<file path="src/rtl/stream_demux.sv">
// stream_demux: routes one input stream to N_CH independently drained output channels.
// Targets come from in_sel (addressed) or a wrapping scan pointer; out-of-range beats are dropped and counted.
module stream_demux #(
   parameter int DATA_W = 8,
   parameter int N_CH   = 8,
   parameter int SEL_W  = 3
) (
   input  logic                   clk,
   input  logic                   rst_n,
   input  logic                   mode,
   input  logic                   in_valid,
   output logic                   in_ready,
   input  logic [DATA_W-1:0]      in_data,
   input  logic [SEL_W-1:0]       in_sel,
   output logic [N_CH-1:0]        out_valid,
   input  logic [N_CH-1:0]        out_ready,
   output logic [N_CH*DATA_W-1:0] out_data,
   output logic                   err,
   output logic [7:0]             drop_cnt
);
   localparam logic [SEL_W:0]   N_LIM = (SEL_W+1)'(N_CH);
   localparam logic [SEL_W-1:0] LAST  = SEL_W'(N_CH - 1);
   logic [SEL_W-1:0] ptr, t;
   logic             hit, acc;
   logic [N_CH-1:0]  load;
   always_comb begin
      t = mode ? ptr : in_sel;
      hit = {1'b0, t} < N_LIM;
      in_ready = !hit || !out_valid[t] || out_ready[t];
      acc = in_valid && in_ready;
      load = '0;
      if (acc && hit) load[t] = 1'b1;
   end
   // a load on the same edge as a drain wins, keeping one beat per cycle per channel
   always_ff @(posedge clk or negedge rst_n) begin
      if (!rst_n) begin
         out_valid <= '0;
         out_data  <= '0;
         ptr       <= '0;
         err       <= 1'b0;
         drop_cnt  <= '0;
      end else begin
         for (int k = 0; k < N_CH; k++)
            if (load[k]) out_data[k*DATA_W +: DATA_W] <= in_data;
         out_valid <= load | (out_valid & ~out_ready);
         if (acc && mode) ptr <= (ptr == LAST) ? '0 : ptr + SEL_W'(1);
         err <= acc && !hit;
         if (acc && !hit && !(&drop_cnt)) drop_cnt <= drop_cnt + 8'd1;
      end
   end
endmodule

</file>
<file path="config.mk">
export PLATFORM = ihp-sg13g2
export DESIGN_NAME = stream_demux
export DESIGN_NICKNAME = d
export VERILOG_FILES = /design/src/rtl/stream_demux.sv
export SDC_FILE = /design/constraint.sdc
export NUM_CORES = 1
export LEC_CHECK = 0
export BUFFER_PORTS_ARGS = -buffer_cell sg13g2_buf_2
export CORE_ASPECT_RATIO = 1.5
export CORE_MARGIN = 35
export CORE_UTILIZATION = 45
export DETAILED_ROUTE_END_ITERATION = 6
export GPL_TIMING_DRIVEN = 0
export PLACE_DENSITY_LB_ADDON = 0.05
export SYNTH_ARGS = -nofsm -noshare
export SYNTH_HDL_FRONTEND = slang
export SYNTH_SLANG_ARGS = --single-unit
</file>
<file path="constraint.sdc">
create_clock -name clk -period 1.8 [get_ports clk]
set_clock_uncertainty 0.2 [all_clocks]
set_input_delay 0.27 -clock clk [delete_from_list [all_inputs] [get_ports clk]]
set_output_delay 0.27 -clock clk [all_outputs]
set_load 0.02 [all_outputs]
</file>
==> results of run 1 <==
## area by class of cell
type,count,share of cell area
Tie cell,9,0.008382
Buffer,16,0.02701
Multi-Input combinational cell,141,0.2568
Sequential cell,75,0.4719
Timing Repair Buffer,137,0.1765
Clock inverter,5,0.003492
Inverter,8,0.005588
Clock buffer,17,0.05029
## cell usage in the layout (no fill, tap or decap), types with 8 or more instances in the layout
cell           synthesis  final
buf_8                  1     20
dfrbpq_1              75     73
nand2_1                8      8
mux2_1                65     65
inv_1                  8     13
o21ai_1               11     11
tielo                  1      9
buf_2                  1     96
buf_1                  9     29
dlygate4sd3_1          0     17
nor2b_1                9      8
## sequential cells by signal (all words and copies together), names as in the netlist
name	cells
ptr	3
out_valid	8
out_data	64
## worst reg2reg max path: stages, from the launching register on
cell	delay, ns
dfrbpq_2	0.22
nor2b_2	0.15
mux2_2	0.13
a221oi_1	0.08
buf_2	0.11
o21ai_1	0.18
nand4_1	0.16
buf_4	0.12
buf_4	0.11
mux2_1	0.15
## layer usage
metal | GRT usage | vias to the layer above | part of all wire
Metal1 | - | 1221 | -
Metal2 | 0.1430 | 1081 | 0.52
Metal3 | 0.09521 | 27 | 0.46
Metal4 | 0 | 0 | 0.011
Metal5 | 0 | - | 0
## cells by family (layout without fill, tap and decap cells)
family	count (synthesis)	after routing	synth area share
flip-flops	75	75	0.6202
AO/OA/AOI/OAI	26	26	0.04468
AND/OR/NAND/NOR	43	43	0.06555
buffers and inverters	24	183	0.04135
multiplexers	70	70	0.2221
other	1	9	0.001225
XOR/XNOR	2	2	0.004901
## per-stage QoR
stage,hold WS [ns],utilization
detailed placement,0.1090,0.5469
finish,0.1149,0.6118
floorplan,0.08702,-
global route,0.1227,0.6118
global placement,0.1055,0.5366
CTS,0.1148,0.6044
## worst paths after layout
check / start / to / slack [ns]
setup / recovery: out_ready[2] / in_ready / 0.02
hold / removal: out_data[59] / out_data[59] / 0.11
setup reg to reg: ptr[2] / out_data[38] / 0.07
hold reg to reg: out_data[59] / out_data[59] / 0.11
max in group asynchronous: rst_n / out_data[53] / 0.74
min in group asynchronous: rst_n / out_data[49] / 0.29
## cell usage after synthesis, drive strengths merged
library cell | count | share of area
nand2b | 5 | 0.0077
inv | 8 | 0.0074
mux4 | 2 | 0.013
tielo | 1 | 0.0012
nand2 | 8 | 0.0098
nor2b | 10 | 0.016
o21ai | 11 | 0.017
buf | 16 | 0.034
nand3 | 2 | 0.0031
a21o | 3 | 0.0067
nand3b | 1 | 0.0021
a22oi | 6 | 0.011
a21oi | 5 | 0.0077
a221oi | 1 | 0.0025
mux2 | 68 | 0.21
nand4 | 2 | 0.0037
nor2 | 9 | 0.013
xor2 | 2 | 0.0049
and3 | 1 | 0.0021
dfrbpq | 75 | 0.62
and2 | 5 | 0.0077
## report_power, final
part,total [mW],switching [mW],internal (mW)
combinational,1.99,1.01,0.971
sequential,3.59,0.269,3.32
clock,1.10,0.426,0.678
## timing repair
| item | CTS | global route |
|---|---|---|
| setup buffers | 2 | 6 |
| endpoints found under the setup margin | 33 | 39 |
| resized for setup | 8 | 5 |
| endpoints found under the hold margin | 73 | 0 |
| pin swaps | 1 | 4 |
| hold buffers | 17 | 0 |
==> metrics.yaml, run 1 <==
logic_synthesis:
  yosysUniqueCellTypes: 29
  synth_cells: 241
  ys_seq_elements: 75
  syn_area_per_cell_sq_um: 24.58
  yosys_warnings: 1
  synth.cell_area_sq_um: 5924
  synth-seq-area-share: 0.6202
routing:
  drtPass1Iterations: 4
  wl_metal3_um: 6781
  via_per_inst: 5.708
  finalWirelength_um: 14600
  dr_wl_metal4_um: 159
  wl_metal2_um: 7656
  wl_per_cell_um: 35.78
  dr_total_vias: 2329
  drc_errors: 0
  ant_nets: 0
  drtIter0Drc: 83
worst_setup_path:
  critPathKind: "input port to output pin"
  crit_path_max_incr_delay_ns: 0.36
  cp_slowest_cell: "dlygate4sd3_1"
  cp_num_cells: 7
  start_kind: "input port"
  rr_worst_depth: 9
  crit_arrival_ns: 1.31
  critPathMaxFanout: 3
  cp_num_buf_inv: 3
  cp_top_family: "buffers and inverters"
  crit_path_cell_trace: "dlygate4sd3_1 > buf_2 > nand2b_1 > mux4_1 > o21ai_1 > o21ai_1 > buf_2"
  crit_path_end_kind: "output pin"
  required_ns: 1.33
sta:
  setup_tns_ns: 0
  setup_viol: 0
  hold_violations: 0
  maxSlewViolCount: 0
  postLayoutSetupSlackWorst_ns: 0.01636
  min_period_over_period: 0.9909
  fanout_violations: 1
  min_period_ns: 1.784
  rsz0062_at_grt: "true"
  tightestPinTransition_ns: 0.3303
  fmax_mhz: 560.7
  slew_headroom: 0.8683
die:
  die_h_um: 210.5
  die_x_um: 163.7
  initial_core_util: 0.4651
  core_area_sq_um: 12740
  pin_count: 105
  die_area_sq_um: 34460
  tap_cells: 0
  rows: 36
run_status:
  violations: "fanout limit"
  status: "finished with violations"
placement:
  dp_slack_ns: -0.3166
  port_buffers: 94
  gp_congestion: 0.5474
  postPlaceCellArea_sq_um: 6965
  dp_hpwl_um: 11570
  dp_cells: 361
clock_tree:
  tritoncts: "done"
  numClockSinks: 75
  clock-root-buffer: "buf_4"
  clockBufferDepth: 2
  clkTransAtPathRegs_ns: 0.03
  h-tree-depth: 4
  cts_made_buffers: 17
  clkLatencyLatePin_ns: 0.34
layout:
  finalNonFillerCells: 408
  final.fill_count: 636
  syn_to_final_growth_pct: 31.55
  final_area_sq_um: 7793
  nets: 428
  drive_gt1_frac: 0.3333
  n_antenna_cell: 0
  multiInputGateArea_sq_um: 2001
  final-seq-area_sq_um: 3678
global_route:
  antenna_found_initial: 0
  overflow: 0
  grt_max_degree: 17
  grt_use_total: 0.05847
  grt_pass1_vias: 2554
  grt_pass1_wl_um: 20830
min_path:
  hold_depth: 1
  min_path_type: "register to register"
pwr:
  p_per_area_nw_per_um2: 857.1
  leakage_nw: 368.9
  power_mw: 6.679
  max-vdd-ir-drop_mv: 4.427
flow_run:
  maxCapViolations: 0
Note: power is estimated with default switching activity, not from simulation.
==> inputs of run 2 (changes only) <==
--- a/config.mk
+++ b/config.mk
@@ -8,10 +8,11 @@
 export BUFFER_PORTS_ARGS = -buffer_cell sg13g2_buf_2
 export CORE_ASPECT_RATIO = 1.5
 export CORE_MARGIN = 35
-export CORE_UTILIZATION = 45
+export CORE_UTILIZATION = 50
+export CTS_BUF_LIST = sg13g2_buf_8
 export DETAILED_ROUTE_END_ITERATION = 6
 export GPL_TIMING_DRIVEN = 0
-export PLACE_DENSITY_LB_ADDON = 0.05
+export PLACE_DENSITY_LB_ADDON = 0.3
 export SYNTH_ARGS = -nofsm -noshare
 export SYNTH_HDL_FRONTEND = slang
 export SYNTH_SLANG_ARGS = --single-unit
==> run 2 against run 1 <==
Compared with the run above: the run still ends with fanout limit unresolved; core utilization increased by 4.9 points; critical path type unchanged; register-to-register slack improved by 0.04 ns; cell count decreased by 3.4%; maximum frequency increased by 3.3%; clock power about the same; sequential power about the same; die area decreased by 6.3%; combinational power about the same; worst hold slack got worse by 0.041 ns; design area decreased by 3.2%.
==> metrics.yaml, run 2 (synthesis results as in run 1) <==
placement:
  postPlaceCellArea_sq_um: 6965  # unchanged
  gp_congestion: 0.5478  # about the same
  port_buffers: 94  # unchanged
  dp_hpwl_um: 11130  # -3.8%
routing:
  wl_per_cell_um: 35.56  # -0.62%
  dr_total_vias: 2286  # -1.8%
  ant_nets: 0  # unchanged
  finalWirelength_um: 14010  # -4.0%
  drc_errors: 0  # unchanged
  drtIter0Drc: 117  # +41%
  via_per_inst: 5.802  # +1.6%
  drtPass1Iterations: 4  # unchanged
sta:
  maxSlewViolCount: 0  # unchanged
  tightestPinTransition_ns: 0.3557  # +0.02537 ns
  fmax_mhz: 579.0  # +3.3%
  setup_viol: 0  # unchanged
  fanout_violations: 1  # unchanged
  hold_violations: 0  # unchanged
  rsz0062_at_grt: "false"
  min_period_ns: 1.727  # -0.05642 ns
  hold_slack_ns: 0.07393  # -0.04097 ns
  slew_headroom: 0.8582  # -0.01012
  min_period_over_period: 0.9596  # -0.03134
layout:
  largest_register: "out_data"
  reg.largest.list: "out_data x64, out_valid x8, ptr x3"
  final_area_sq_um: 7544  # -3.2%
  drive_gt1_frac: 0.3401  # +0.006768
  syn_to_final_growth_pct: 27.35
  final-seq-area_sq_um: 3678  # unchanged
  layout_commonest_cell: "buf_2"
  multiInputGateArea_sq_um: 1998  # -0.18%
  n_antenna_cell: 0  # unchanged
  final_cell_mix: "buf_2, dfrbpq_1, mux2_1"
  nets: 414  # -3.3%
  final.fill_count: 542  # -15%
  largest_reg_flops: 64  # unchanged
die:
  die_area_sq_um: 32300  # -6.3%
  rows: 34  # -5.6%
  pin_count: 105  # unchanged
  initial_core_util: 0.5191  # +0.05398
  die_h_um: 203.3  # -3.4%
  tap_cells: 0  # unchanged
  core_area_sq_um: 11410  # -10%
  die_x_um: 158.9  # -2.9%
worst_setup_path:
  critPathKind: "input port to output pin"
  start_kind: "input port"
  cp_num_buf_inv: 5  # +2
  critPathMaxFanout: 2  # -1
  crit_path_end_kind: "output pin"
  crit_arrival_ns: 1.26  # -0.05 ns
  required_ns: 1.33  # about the same
  cp_slowest_cell: "dlygate4sd3_1"
  crit_path_max_incr_delay_ns: 0.36  # about the same
  cpMostUsedCell: "buf_2"
  crit_path_cell_trace: "dlygate4sd3_1 > buf_2 > inv_1 > a21oi_1 > a221oi_1 > buf_1 > o21ai_1 > buf_2"
  cp_top_family: "buffers and inverters"
flow_run:
  maxCapViolations: 0  # unchanged
global_route:
  grt_max_degree: 17  # unchanged
  grt_use_total: 0.05814  # -0.0003331
  overflow: 0  # unchanged
  antenna_found_initial: 0  # unchanged
  grt_pass1_wl_um: 19840  # -4.7%
  grt_pass1_vias: 2427  # -5.0%
run_status:
  violations: "fanout limit"
  status: "finished with violations"
clock_tree:
  clkLatencyLatePin_ns: 0.22  # -0.12 ns
  clock-root-buffer: "buf_8"
  clockBufferDepth: 2  # unchanged
  numClockSinks: 75  # unchanged
  h-tree-depth: 4  # unchanged
  tritoncts: "done"
  clkTransAtPathRegs_ns: 0.03  # about the same
  cts_made_buffers: 17  # unchanged
pwr:
  p_per_area_nw_per_um2: 884.1  # +3.1%
  max-vdd-ir-drop_mv: 5.267  # +19%
  leakage_nw: 300.8  # -18%
min_path:
  min_path_type: "input port to register"
## run 2: cell types whose count changed in the layout (fill, tap and decap cells not counted), sizes merged
cell | before | now
buf | 153 | 152
dlygate4sd3 | 17 | 4
## run 2: worst paths after layout
kind	from	endpoint	slack, ns	cells after the start
min	out_ready[6]	out_valid[6]	0.07	3
max	out_ready[5]	in_ready	0.07	8
max in group asynchronous	rst_n	out_data[39]	0.68	4
max reg2reg	ptr[0]	out_data[10]	0.11	9
min reg2reg	out_data[11]	out_data[11]	0.11	1
min in group asynchronous	rst_n	ptr[1]	0.21	2
## run 2: per-stage QoR
stage               setup WS [ns]  power, mW  TNS (ns)  instances  utilization
finish                    0.07278      6.670         0        394       0.6610
floorplan                  0.1602      4.664         0        249            -
global placement          -0.1340      5.539    -3.572        343       0.5989
global route              0.01035      7.004         0        394       0.6610
CTS                      0.007032      6.749         0        390       0.6577
detailed placement        -0.3467      5.590    -11.75        361       0.6103
## run 2: layer usage
layer	routed length, um	part of all wire	track usage	up-vias
Metal1	-	-	-	1197
Metal2	7702	0.55	0.1470	1050
Metal3	6010	0.43	0.09145	39
Metal4	296	0.021	0	0
Metal5	0	0	0	-
## run 2: final cells by class
| type | instances | share of cell area |
|---|---|---|
| sequential | 75 | 0.4875 |
| multi-input combinational | 141 | 0.2648 |
| timing repair buffer | 123 | 0.1498 |
| clock buffer | 17 | 0.05315 |
| buffer | 16 | 0.02670 |
| tie | 9 | 0.008658 |
| inverter | 8 | 0.005772 |
| clock inverter | 5 | 0.003608 |
## run 2: power by group
part / total [mW] / internal, mW / switching, mW
sequential: 3.58 / 3.32 / 0.261
combinational: 1.96 / 0.944 / 1.02
clock: 1.12 / 0.694 / 0.430
total: 6.67 / 4.96 / 1.71
## run 2: worst min-delay path, cell delays in order
cell and delay, ns:
buf_2 0.06, nand2b_1 0.08, o21ai_1 0.05
## run 2: what timing repair did
item	4_1_cts	5_1_grt
pin swaps	2	2
hold buffers	4	0
setup buffers	3	4
setup endpoints to repair	32	42
resized for setup	7	3
gates cloned	0	0
hold endpoints to repair	4	0
